<file path="src/rtl/laika_skaititajs.sv">
// Countdown timer for the binary-number guessing game.
// Takes start/stop requests from the game FSM, counts the round time down
// one second at a time and raises end_f when the time runs out. The remaining
// seconds are exported as binary and as two BCD digits for the display.
module laika_skaititajs #(
    parameter int CLK_HZ   = 50000000,
    parameter int MAX_TIME = 30
) (
    input  logic       clk,
    input  logic       rst_n,
    input  logic       time_f,
    input  logic [4:0] time_v,
    input  logic       stop,
    output logic       end_f,
    output logic       running,
    output logic       tick,
    output logic [4:0] time_left,
    output logic [3:0] tens,
    output logic [3:0] ones
);

    localparam int PW = (CLK_HZ > 1) ? $clog2(CLK_HZ) : 1;
    localparam logic [PW-1:0] PRESC_TC = PW'(CLK_HZ - 1);
    localparam logic [4:0]    MAX_T    = 5'(MAX_TIME);

    typedef enum logic [1:0] {
        IDLE,
        RUN,
        HALTED,
        EXPIRED
    } state_t;

    // Bit 0 carries time_f, bit 1 carries stop.
    logic [1:0] async_in;
    logic [1:0] sync1_reg;
    logic [1:0] sync2_reg;
    logic [1:0] edge_reg;
    logic [1:0] armed_reg;
    logic [1:0] pulse;
    logic [1:0] fill_reg;

    logic       start_p;
    logic       stop_p;

    state_t          state_reg, state_next;
    logic [4:0]      time_left_reg, time_left_next;
    logic [PW-1:0]   presc_reg, presc_next;
    logic [4:0]      load_val;

    assign async_in = {stop, time_f};

    // fill_reg[1] goes high once sync2_reg holds a real sample after reset,
    // so the armed flags only trust the chain after it has filled.
    always_ff @(posedge clk or negedge rst_n) begin
        if (!rst_n) begin
            fill_reg <= 2'b00;
        end else begin
            fill_reg <= {fill_reg[0], 1'b1};
        end
    end

    // Per-input synchroniser, edge register and arm flag. An input must be
    // seen low after reset before its rising edge is accepted, so a level held
    // high across reset never starts or stops the timer.
    generate
        for (genvar gi = 0; gi < 2; gi++) begin : g_sync
            always_ff @(posedge clk or negedge rst_n) begin
                if (!rst_n) begin
                    sync1_reg[gi] <= 1'b0;
                    sync2_reg[gi] <= 1'b0;
                    edge_reg[gi]  <= 1'b0;
                    armed_reg[gi] <= 1'b0;
                end else begin
                    sync1_reg[gi] <= async_in[gi];
                    sync2_reg[gi] <= sync1_reg[gi];
                    edge_reg[gi]  <= sync2_reg[gi];
                    armed_reg[gi] <= armed_reg[gi] | (fill_reg[1] & ~sync2_reg[gi]);
                end
            end
            assign pulse[gi] = sync2_reg[gi] & ~edge_reg[gi] & armed_reg[gi];
        end
    endgenerate

    assign start_p = pulse[0];
    assign stop_p  = pulse[1];

    // State, remaining time and prescaler registers.
    always_ff @(posedge clk or negedge rst_n) begin
        if (!rst_n) begin
            state_reg     <= IDLE;
            time_left_reg <= 5'd0;
            presc_reg     <= '0;
        end else begin
            state_reg     <= state_next;
            time_left_reg <= time_left_next;
            presc_reg     <= presc_next;
        end
    end

    // Next-state logic: a start always wins, then stop, then the second tick.
    always_comb begin
        state_next     = state_reg;
        time_left_next = time_left_reg;
        presc_next     = presc_reg;
        tick           = 1'b0;
        load_val       = (time_v > MAX_T) ? MAX_T : time_v;

        if (start_p) begin
            time_left_next = load_val;
            presc_next     = '0;
            state_next     = (load_val == 5'd0) ? EXPIRED : RUN;
        end else begin
            case (state_reg)
                RUN: begin
                    if (stop_p) begin
                        state_next = HALTED;
                    end else if (presc_reg == PRESC_TC) begin
                        presc_next = '0;
                        if (time_left_reg != 5'd0) begin
                            tick           = 1'b1;
                            time_left_next = time_left_reg - 5'd1;
                        end
                        if (time_left_reg <= 5'd1) begin
                            state_next = EXPIRED;
                        end
                    end else begin
                        presc_next = presc_reg + PW'(1);
                    end
                end
                default: begin
                end
            endcase
        end
    end

    // BCD split of the remaining time (values never exceed 31).
    always_comb begin
        tens = 4'd0;
        ones = 4'd0;
        if (time_left_reg >= 5'd30) begin
            tens = 4'd3;
            ones = 4'(time_left_reg - 5'd30);
        end else if (time_left_reg >= 5'd20) begin
            tens = 4'd2;
            ones = 4'(time_left_reg - 5'd20);
        end else if (time_left_reg >= 5'd10) begin
            tens = 4'd1;
            ones = 4'(time_left_reg - 5'd10);
        end else begin
            ones = 4'(time_left_reg);
        end
    end

    assign running   = (state_reg == RUN);
    assign end_f     = (state_reg == EXPIRED);
    assign time_left = time_left_reg;

endmodule

</file>
<file path="config.mk">
export PLATFORM = asap7
export DESIGN_NAME = laika_skaititajs
export DESIGN_NICKNAME = d
export VERILOG_FILES = /design/src/rtl/laika_skaititajs.sv
export SDC_FILE = /design/constraint.sdc
export NUM_CORES = 1
export LEC_CHECK = 0
export BUFFER_PORTS_ARGS = -buffer_cell BUFx3_ASAP7_75t_R
export CAP_MARGIN = 10
export CORE_ASPECT_RATIO = 0.9
export CORE_MARGIN = 1
export CORE_UTILIZATION = 25
export CORNER = BC
export CTS_CLUSTER_DIAMETER = 30
export DETAILED_ROUTE_END_ITERATION = 7
export PLACE_DENSITY = 0.46
export SLEW_MARGIN = 5
export SYNTH_ARGS = -nofsm -noshare
export SYNTH_HDL_FRONTEND = slang
export SYNTH_SLANG_ARGS = --single-unit
</file>
<file path="constraint.sdc">
# times in ps, capacitances in fF
create_clock -name clk -period 549 [get_ports clk]
set_input_delay 54.9 -clock clk [delete_from_list [all_inputs] [get_ports clk]]
set_output_delay 54.9 -clock clk [all_outputs]
set_load 5 [all_outputs]
</file>
Word-level counts from Yosys, hierarchy flattened
Index checks and enable logic that the tools add are counted.
{"block": "classes", "add_sub_neg": 5, "n_lt_le_gt_ge": 5, "eq_ne": 4, "muxes": 27, "bitwise": 12, "n_reduce_logical": 10}
{"operator": "2-to-1 mux 26 bit", "count": 4}
{"operator": "2-to-1 mux 5 bit", "count": 6}
{"operator": "adder 26 x 1 -> 26 bit, second input constant", "count": 1}
{"operator": "equality test 26 bit, second input constant", "count": 1}
{"operator": "2-to-1 mux 2 bit", "count": 8}
{"operator": "2-to-1 mux 4 bit", "count": 3}
{"operator": ">= comparator 5 bit, second input constant", "count": 2}
{"operator": "subtractor 4 bit, second input constant", "count": 2}
{"operator": "AND 1 bit", "count": 6}
{"operator": "2-to-1 mux 1 bit", "count": 6}
{"operator": "nonzero test 2 bit", "count": 3}
{"operator": "nonzero test 3 bit", "count": 2}
{"operator": ">= comparator 5 x 4 -> 1 bit, second input constant", "count": 1}
{"operator": "greater-than comparator 5 bit, second input constant", "count": 1}
{"operator": "<= comparator 5 x 1 -> 1 bit, second input constant", "count": 1}
{"operator": "logical NOT 5 bit", "count": 1}
{"operator": "nonzero test 5 bit", "count": 1}
{"operator": "subtractor 5 x 1 -> 5 bit, second input constant", "count": 1}
{"operator": "inverter 1 bit", "count": 4}
{"operator": "AND reduction 4 bit", "count": 1}
{"operator": "subtractor 4 x 3 -> 4 bit, second input constant", "count": 1}
{"operator": "AND reduction 3 bit", "count": 1}
{"operator": "equality test 2 x 1 -> 1 bit, second input constant", "count": 1}
{"operator": "equality test 2 bit, second input constant", "count": 1}
{"operator": "other kinds (3)", "count": 4}
{"block": "word_totals", "ff_bits": 43, "in_bits": 9, "out_inout_bits": 16, "word_cells": 75}

Depth between registers and ports, before layout
Gate-level depths: netlist (run 1).
{"block": "logic_depth", "word_depth": 6, "depth_mapped": 7, "ltp_nobuf": 5}

Worst setup path after synthesis (run 1)
OpenSTA, ideal clock, no wires.
{"block": "synth_timing", "kind": "reg-to-output", "startpoint": "register presc_reg[0]", "endpoint": "output port tick", "t_arrival_ps": 194.4, "path_slack_ps": 299.7, "path_stages_with_launch": 7, "n_path_buf": 2, "path_cell_list": "DFFASRHQNx1 > OR4x1 > BUFx3 > OR4x1 > OR4x1 > BUFx6f > NOR3x2"}
{"block": "synth_between", "elab_chain_len": 5}
{"element": "start: declaration", "line_no": "47", "text": "logic [PW-1:0] presc_reg, presc_next;"}
{"element": "start signal: assignment", "line_no": "96", "text": "presc_reg <= presc_next;"}
{"element": "equality test 26 bit", "line_no": "117", "text": "end else if (presc_reg == PRESC_TC) begin"}
{"element": "2-to-1 mux 1 bit", "line_no": "117"}
{"element": "2-to-1 mux 1 bit", "line_no": "115", "text": "if (stop_p) begin"}
{"element": "2-to-1 mux 1 bit", "line_no": "113", "text": "case (state_reg)"}
{"element": "2-to-1 mux 1 bit", "line_no": "108", "text": "if (start_p) begin"}
{"element": "end: declaration", "line_no": "16", "text": "output logic tick,"}
No other way between the ends.

Worst setup path after layout (run 1)
Ends and elaborated chain as after synthesis.

==> reports/metrics.cfg, run 1 <==
[run_status]
run_status = finished, final reports clean

[global_routing]
grt_first_pass_wirelength_um = 1271
grtUsageTotal_pct = 4.700
overflow = 0
grt_max_degree = 44
grt_pass1_vias = 2600

[clocking]
htree_levels = 2
root_buffer = BUFx4
clock_latency_ps = 43
clkSlewWorstSetupHoldPaths_ps = 19
cts_buffers = 5
hold_buffers = 0
clock_path_buffers = 2
cts_tree = done
postCtsResizedCells = 0
clkSinkCount = 43
cts_setup_buffers = 0

[logic_synthesis]
netlist.area_leader.share_pct = 40.92
synth_comb_area_leader = simple AND/OR/NAND/NOR gates
synth_xor_area_share_pct = 0
synthCells = 290
synth_top_area_cell = DFFASRHQNx1
ys_ff_latch = 43
ys_top_cells_by_area = DFFASRHQNx1 (41%), OR4x1 (4.6%), INVx1 (4.5%), AND3x1 (4.0%), OR3x1 (4.0%)
synth_fa_ha_area_share_pct = 0.3294
ys.warnings.count = 1
ys_seq_area_share_pct = 40.92
synth_simple_gate_area_share_pct = 29.69
netlist_area_um2 = 39.83
ys.flop_type = DFFASRHQNx1
synth.avg_cell_area_um2 = 0.1374
async_flop_share_pct = 100.0
ys_types = 34
synth-compound-area-share_pct = 19.40

[placed_design]
place_congestion = 0.5359
portBuffers = 22
dp_hpwl_um = 555.8
placed_cells = 419

[sta]
rsz0062_at_grt = false
maxSlewHeadroom_pct = 41.83
drv_slew = 0
setup-tns-final_ps = 0
worstMarginPinSlew_ps = 186.1
setup-violations-final = 0
timing_hold_violations_final = 0
finClkSkew_ps = 2.173
timing.final.crit_share_pct = 71.11
max_freq_mhz = 2561
finalCriticalPeriod_ps = 390.4

[setup_path]
cp.required_ps = 494
regToRegStartpoint = presc_reg[0]$_DFFE_PN0P_
end_kind = primary output
start_kind = flop
ff2ff_setup_slack_ps = 239
r2r.worst_path.cells = 5
worst-setup-path-type = reg -> out
arrival_ps = 336
path_max_fanout = 30
r2r_end = presc_reg[19]$_DFFE_PN0P_

[finish]
fin_nets = 347
multi_input_area_um2 = 19.68
diodes = 0
layout-drive-gt1-share_pct = 22.42
largest_reg_flops = 26
fillCellCount = 756
syn_to_final_growth_pct = 13.65
ff_latch_area_um2 = 16.30
instances_no_fill = 427

[drt]
drtPass1Iterations = 3
routedWlPerCell_um = 1.855
drt_iter0_drc = 85
drc_errors = 0
via_per_inst = 6.532
finalWirelength_um = 792
ant_nets = 0
vias = 2789

[floorplan]
dieArea_um2 = 213.9
die_w_um = 15.31
die_h_um = 13.98
pin_count = 25
rows = 44
core_area_um2 = 157.2
initial_core_util_pct = 25.34

[min_path]
hold_class = in -> reg
min_to = sync1_reg[0]$_DFF_PN0_
hp-start = time_f
whs_path_depth = 1

[power]
leakagePower_uw = 0.02012
p_per_area_mw_per_mm2 = 6133
ir_drop_v = 0.001184

[job]
cap_violations = 0

## critical path, stage by stage, from the launching register on
cell	delay [ps]
DFFASRHQNx1	57
OR4x1	48
OR4x1	35
OR4x1	92
NOR3x2	27
BUFx3	23
## synth_stat cells, types with 2 or more instances
master	n
OA31x2	3
AND2x2	14
AO21x1	13
AND3x1	18
OR3x1	18
OA22x2	2
AND4x1	14
OR2x2	7
BUFx3	5
NOR3x1	5
AO211x2	3
OAI22x1	3
AND5x1	3
NOR2x1	8
NAND2x1	11
INVx1	41
OAI21x1	8
OR5x1	4
OA211x2	4
AO221x1	5
AO32x1	2
AO31x2	4
BUFx2	19
OR4x1	18
OA21x2	7
DFFASRHQNx1	43
## logic make-up after synthesis
kind of cell             after synthesis
other                                  2
AO/OA/AOI/OAI                         57
AND/OR/NAND/NOR                      121
buffers and inverters                 66
flip-flops                            43
adder cells (fa/ha/maj)                1
## power breakdown
part | switching [uW] | internal (uW)
Combinational | 54.7 | 38.2
Sequential | 12.2 | 88.8
Clock | 40.5 | 43.2
Total | 107 | 170
## worst max-delay path by stage
stage | from | end | cells past startpoint
4_1_cts | presc_reg[0]$_DFFE_PN0P_ | tick | 5
5_1_grt | presc_reg[0]$_DFFE_PN0P_ | tick | 5
3_3_place_gp | presc_reg[0]$_DFFE_PN0P_ | tick | 5
6_report | presc_reg[0]$_DFFE_PN0P_ | tick | 5
2_1_floorplan | presc_reg[0]$_DFFE_PN0P_ | tick | 6
3_5_place_dp | presc_reg[0]$_DFFE_PN0P_ | tick | 5
## layer usage
metal	wire (um)	GRT usage, %	share of wire, %	vias to the layer above
M7	0	0	0	-
M6	0	0	0	0
M5	21	1.373	2.7	0
M4	62	1.951	7.8	23
M3	372	8.715	47	136
M2	335	11.00	42	1559
M1	-	-	-	1071
## area by class of cell
| class | count | share of cell area (%) |
|---|---|---|
| Tie cell | 46 | 4.444 |
| Clock buffer | 7 | 2.029 |
| Clock inverter | 1 | 0.1610 |
| Multi-Input combinational cell | 179 | 43.48 |
| Inverter | 41 | 3.961 |
| Timing Repair Buffer | 22 | 4.251 |
| Tap cell | 88 | 5.668 |
| Sequential cell | 43 | 36.01 |
## layout by cell type (no fill, tap or decap), drive strengths merged, types with 6 or more instances in the layout
cell,count
OR2,7
AND3,18
NOR3,6
NAND2,11
DFFASRHQN,43
AND2,14
OA21,7
AO21,13
AND4,14
OR4,18
OR3,18
INV,42
NOR2,8
TIEHI,44
OAI21,8
BUF,29
## metrics by stage
| stage | setup WS [ps] | total power [uW] | util [%] | hold slack, ps | cell area [um^2] |
|---|---|---|---|---|---|
| 6_report | 158.6 | 277.7 | 28.80 | 7.308 | 45.27 |
| 4_1_cts | 161.9 | 281.3 | 28.80 | 5.858 | 45.27 |
| 3_3_place_gp | 213.9 | 196.7 | 28.17 | 30.94 | 44.28 |
| 2_1_floorplan | 299.7 | 179.5 | - | 30.83 | 41.76 |
| 3_5_place_dp | 211.8 | 197.3 | 28.17 | 31.35 | 44.28 |
| 5_1_grt | 147.4 | 288.9 | 28.80 | 3.350 | 45.27 |
No activity file was read; power rests on OpenSTA's default activity.
==> run 2: changes to the inputs <==
--- a/config.mk
+++ b/config.mk
@@ -13,7 +13,7 @@
 export CORNER = BC
 export CTS_CLUSTER_DIAMETER = 30
 export DETAILED_ROUTE_END_ITERATION = 7
-export PLACE_DENSITY = 0.46
+export PLACE_DENSITY = 0.47
 export SLEW_MARGIN = 5
 export SYNTH_ARGS = -nofsm -noshare
 export SYNTH_HDL_FRONTEND = slang
==> constraint.sdc (replaced) <==
# times in ps, capacitances in fF
create_clock -name clk -period 340 [get_ports clk]
set_input_delay 34 -clock clk [delete_from_list [all_inputs] [get_ports clk]]
set_output_delay 34 -clock clk [all_outputs]
set_load 5 [all_outputs]
==> reports/metrics.cfg, run 2 (synthesis gave the netlist of run 1 again) <==
[setup_path]
worst-setup-path-type = reg -> out
arrival_ps = 292  ; -44 ps
cp.required_ps = 306  ; -188 ps
end_kind = primary output
regToRegStartpoint = presc_reg[0]$_DFFE_PN0P_
crit_start = presc_reg[0]$_DFFE_PN0P_
ff2ff_setup_slack_ps = 46  ; -193 ps
r2r.worst_path.cells = 6  ; +1
start_kind = flop
path_max_fanout = 12  ; -60%

[clocking]
clock_path_buffers = 2  ; unchanged
cts_setup_buffers = 0  ; unchanged
clkSinkCount = 43  ; unchanged
cts_buffers = 5  ; unchanged
cts_tree = done
clock_latency_ps = 45  ; about the same
clkSlewWorstSetupHoldPaths_ps = 21  ; +3 ps
htree_levels = 2  ; unchanged
root_buffer = BUFx4

[floorplan]
core_area_um2 = 157.2  ; unchanged
dieArea_um2 = 213.9  ; unchanged
rows = 44  ; unchanged
initial_core_util_pct = 25.34  ; unchanged
die_h_um = 13.98  ; unchanged
die_w_um = 15.31  ; unchanged
pin_count = 25  ; unchanged

[finish]
syn_to_final_growth_pct = 14.75
multi_input_area_um2 = 19.68  ; unchanged
diodes = 0  ; unchanged
ff_latch_area_um2 = 16.30  ; unchanged
fin_nets = 355  ; +2.3%
fillCellCount = 745  ; -1.5%
final_common_cell = TIEHIx1
mostFrequentLayoutCells = TIEHIx1 (44), DFFASRHQNx1 (43), INVx1 (41), BUFx3 (24)
largest_reg_flops = 26  ; unchanged
final_area_um2 = 45.71  ; +0.97%
layout-drive-gt1-share_pct = 24.21  ; +1.8 points

[sta]
timing_hold_violations_final = 0  ; unchanged
maxSlewHeadroom_pct = 67.72  ; +26 points
rsz0062_at_grt = false
setup-tns-final_ps = 0  ; unchanged
finClkSkew_ps = 3.061  ; +0.8870 ps
timing.final.crit_share_pct = 95.87
finalCriticalPeriod_ps = 326.0
max_freq_mhz = 3068
setup-violations-final = 0  ; unchanged
drv_slew = 0  ; unchanged
worstMarginPinSlew_ps = 103.3  ; -82.84 ps

[power]
p_per_area_mw_per_mm2 = 9450  ; +54%
leakagePower_uw = 0.02044  ; +1.6%
ir_drop_v = 0.002302  ; +94%

[drt]
finalWirelength_um = 773  ; -2.4%
ant_nets = 0  ; unchanged
vias = 2841  ; +1.9%
via_per_inst = 6.531  ; about the same
drtPass1Iterations = 4  ; +1
drc_errors = 0  ; unchanged
drt_iter0_drc = 72  ; -15%
routedWlPerCell_um = 1.777  ; -4.2%

[job]
cap_violations = 0  ; unchanged

[run_status]
run_status = finished, final reports clean

[min_path]
whs_path_depth = 2  ; +1
hold_class = in -> reg
hp-start = time_v[2]

[placed_design]
dp_hpwl_um = 546.7  ; -1.6%
portBuffers = 22  ; unchanged
place_congestion = 0.5400  ; +0.77%
placed_cell_area_um2 = 44.45  ; +0.39%

[global_routing]
grtUsageTotal_pct = 4.531  ; -0.17 points
overflow = 0  ; unchanged
grt_max_degree = 44  ; unchanged
grt_pass1_vias = 2535  ; -2.5%
grt_first_pass_wirelength_um = 1232  ; -3.1%

==> run 2: worst max-delay path, stage by stage, from the launching register on <==
cell and delay (ps):
DFFASRHQNx1 58, OR4x1 48, OR4x1 34, OR4x1 57, NOR3x2 23, BUFx3 21
==> run 2: metal layers <==
layer	vias up	track usage, %	wire length (um)
M2	1602	10.74	330
M3	125	8.658	377
M1	1087	-	-
M6	0	0	0
M5	0	1.025	19
M4	27	1.689	46
M7	-	0	0
==> run 2: layout make-up <==
cell class                 count  area share [%]
multi-input combinational    179           43.06
tap                           88           5.614
timing repair buffer          30           5.550
sequential                    43           35.66
tie                           46           4.402
clock inverter                 3          0.6699
clock buffer                   5           1.116
inverter                      41           3.923
==> run 2: per-stage QoR <==
stage	hold slack (ps)	std cells	util [%]	total power [uW]	setup WS, ps
after floorplan	17.10	334	-	289.8	107.5
after global placement	30.98	421	28.28	317.0	54.81
after detailed placement	31.15	421	28.28	317.1	53.52
after CTS	0.4443	434	29.04	436.7	14.75
after global routing	2.661	435	29.08	449.0	4.651
final	4.602	435	29.08	432.0	14.03
==> run 2: path summary, 6_finish.rpt <==
check / endpoint
hold / removal: time_left[2]$_DFFE_PN0P_
setup / recovery: tick
setup reg to reg: presc_reg[7]$_DFFE_PN0P_
hold reg to reg: sync2_reg[1]$_DFF_PN0_
min in group asynchronous: sync1_reg[1]$_DFF_PN0_
max in group asynchronous: presc_reg[20]$_DFFE_PN0P_
==> run 2: timing repair <==
action,in CTS,in global routing
resized for setup,0,0
hold buffers,5,1
endpoints found under the hold margin,3,2
==> run 2: power breakdown <==
part | switching [uW] | internal, uW | total [uW]
combinational | 88.0 | 63.1 | 151
clock | 75.0 | 42.9 | 118
sequential | 19.8 | 143 | 163
==> run 3: changes to the inputs <==
--- a/config.mk
+++ b/config.mk
@@ -13,7 +13,7 @@
 export CORNER = BC
 export CTS_CLUSTER_DIAMETER = 30
 export DETAILED_ROUTE_END_ITERATION = 7
-export PLACE_DENSITY = 0.47
+export PLACE_DENSITY = 0.46
 export SLEW_MARGIN = 5
 export SYNTH_ARGS = -nofsm -noshare
 export SYNTH_HDL_FRONTEND = slang
==> reports/metrics.cfg, run 3 (synthesis gave the netlist of run 1 again) <==
[clocking]
cts_setup_buffers = 0  ; unchanged
root_buffer = BUFx4
htree_levels = 2  ; unchanged
cts_buffers = 5  ; unchanged
cts_tree = done
clkSlewWorstSetupHoldPaths_ps = 20  ; about the same
clkSinkCount = 43  ; unchanged
clock_path_buffers = 2  ; unchanged
postCtsResizedCells = 0  ; unchanged
clock_latency_ps = 44  ; about the same

[finish]
largest_reg_flops = 26  ; unchanged
instances_no_fill = 433  ; -0.46%
final_util_pct = 29.28  ; +0.19 points
diodes = 0  ; unchanged
syn_to_final_growth_pct = 15.52
final_common_cell = TIEHIx1
fin_nets = 353  ; -0.56%
mostFrequentLayoutCells = TIEHIx1 (44), DFFASRHQNx1 (43), INVx1 (41), BUFx3 (23)
layout-drive-gt1-share_pct = 23.77  ; -0.44 points

[drt]
via_per_inst = 6.557  ; +0.39%
drtPass1Iterations = 3  ; -1
drc_errors = 0  ; unchanged
dr_wl_m3_um = 382  ; +1.3%
m2_length_um = 362  ; +9.7%
drt_iter0_drc = 72  ; unchanged
ant_nets = 0  ; unchanged
routedWlPerCell_um = 1.882  ; +5.9%
vias = 2839  ; -0.070%
wl_m4_um = 50  ; +8.7%
finalWirelength_um = 815  ; +5.4%

[sta]
whs_ps = -0.4227  ; -5.025 ps
timing_hold_violations_final = 2  ; +2
worstMarginPinSlew_ps = 110.3  ; +7.013 ps
maxSlewHeadroom_pct = 65.53  ; -2.2 points
fin_ws_ps = 21.19  ; +7.165 ps
drv_slew = 0  ; unchanged
finClkSkew_ps = 3.090  ; +0.02918 ps
rsz0062_at_grt = false
setup-tns-final_ps = 0  ; unchanged
max_freq_mhz = 3137  ; +2.2%
timing.final.crit_share_pct = 93.77  ; -2.1 points
setup-violations-final = 0  ; unchanged
finalCriticalPeriod_ps = 318.8  ; -7.165 ps

[floorplan]
initial_core_util_pct = 25.34  ; unchanged
dieArea_um2 = 213.9  ; unchanged
die_w_um = 15.31  ; unchanged
die_h_um = 13.98  ; unchanged
rows = 44  ; unchanged
core_area_um2 = 157.2  ; unchanged
pin_count = 25  ; unchanged

[run_status]
violations = hold timing
run_status = finished with violations

[min_path]
hold_class = in -> async

[global_routing]
grt_first_pass_wirelength_um = 1296  ; +5.2%
overflow = 0  ; unchanged
grtUsageTotal_pct = 4.805  ; +0.27 points
grt_max_degree = 44  ; unchanged
grt_pass1_vias = 2574  ; +1.5%

[setup_path]
end_kind = primary output
path_buf_inv = 1  ; unchanged
cpLargestDelayFamily = simple AND/OR/NAND/NOR gates
r2r.worst_path.cells = 6  ; unchanged
crit_chain = OR4x1, OR4x1, OR4x1, NOR3x2, BUFx3
r2r_end = presc_reg[13]$_DFFE_PN0P_
arrival_ps = 285  ; -7 ps
ff2ff_setup_slack_ps = 54  ; +8 ps
regToRegStartpoint = presc_reg[0]$_DFFE_PN0P_
worst-setup-path-type = reg -> out
start_kind = flop
crit_path_top_delay_cell = DFFASRHQNx1
cp.required_ps = 306  ; about the same
crit_top_cell = OR4x1
path_max_fanout = 10  ; -2
max_stage_delay_ps = 58  ; about the same

[power]
p_int_uw = 300.7  ; +21%
p_total_uw = 475.5  ; +10%
swShare_pct = 36.75  ; -5.6 points
power.share.sequential_pct = 34.3  ; -3.4 points
power_frac_clock_pct = 33.9  ; +6.6 points
p_per_area_mw_per_mm2 = 10330  ; +9.4%
netSwitchingPower_uw = 174.8  ; -4.4%
leakagePower_uw = 0.02095  ; +2.5%
ir_drop_v = 0.002304  ; about the same
p_comb_share_pct = 31.8  ; -3.2 points

[placed_design]
place_congestion = 0.5518  ; +2.2%
placed_cells = 421  ; unchanged
portBuffers = 22  ; unchanged
dp_hpwl_um = 559.5  ; +2.3%
dpl_worst_slack_ps = 65.14  ; +11.62 ps

[job]
cap_violations = 0  ; unchanged

## run 3: final cells by class
type	count	area, um^2
Fill cell	739	111.2
Multi-Input combinational cell	179	19.68
Sequential cell	43	16.30
Tap cell	88	2.566
Timing Repair Buffer	28	2.449
Tie cell	46	2.012
Inverter	41	1.793
Clock buffer	8	1.210
## run 3: what timing repair did
| action | 4_1_cts | 5_1_grt |
|---|---|---|
| setup endpoints to repair | 0 | 0 |
| hold buffers | 4 | 0 |
| hold endpoints to repair | 2 | 0 |
## run 3: power groups by stage
stage	registers, uW	logic [uW]	clock network, uW
floorplan	159	131	0
global placement	167	151	0
detailed placement	167	151	0
CTS	163	153	165
global route	164	159	170
finish	163	151	161
## run 3: metrics by stage
stage / hold WS [ps] / area (um^2)
after floorplan: 17.10 / 41.76
after global placement: 30.98 / 44.51
after detailed placement: 31.19 / 44.51
after CTS: 0.9803 / 46.01
after global routing: 0.1647 / 46.01
final: -0.4227 / 46.01
## run 3: layer usage
layer	vias up	track usage [%]	part of all wire, %
M7	-	0	0
M6	0	0	0
M5	0	1.295	2.3
M4	24	1.426	6.1
M3	124	8.944	47
M2	1608	11.83	44
M1	1083	-	-
## run 3: worst max path at each step
stage / from / to / slack, ps / depth (start not counted)
2_1_floorplan: presc_reg[0]$_DFFE_PN0P_ / time_left[0]$_DFFE_PN0P_ / 107 / 7
3_3_place_gp: presc_reg[0]$_DFFE_PN0P_ / presc_reg[13]$_DFFE_PN0P_ / 69 / 6
3_5_place_dp: presc_reg[0]$_DFFE_PN0P_ / presc_reg[13]$_DFFE_PN0P_ / 65 / 6
4_1_cts: presc_reg[0]$_DFFE_PN0P_ / tick / 20 / 5
5_1_grt: presc_reg[0]$_DFFE_PN0P_ / tick / 10 / 5
6_report: presc_reg[0]$_DFFE_PN0P_ / tick / 21 / 5
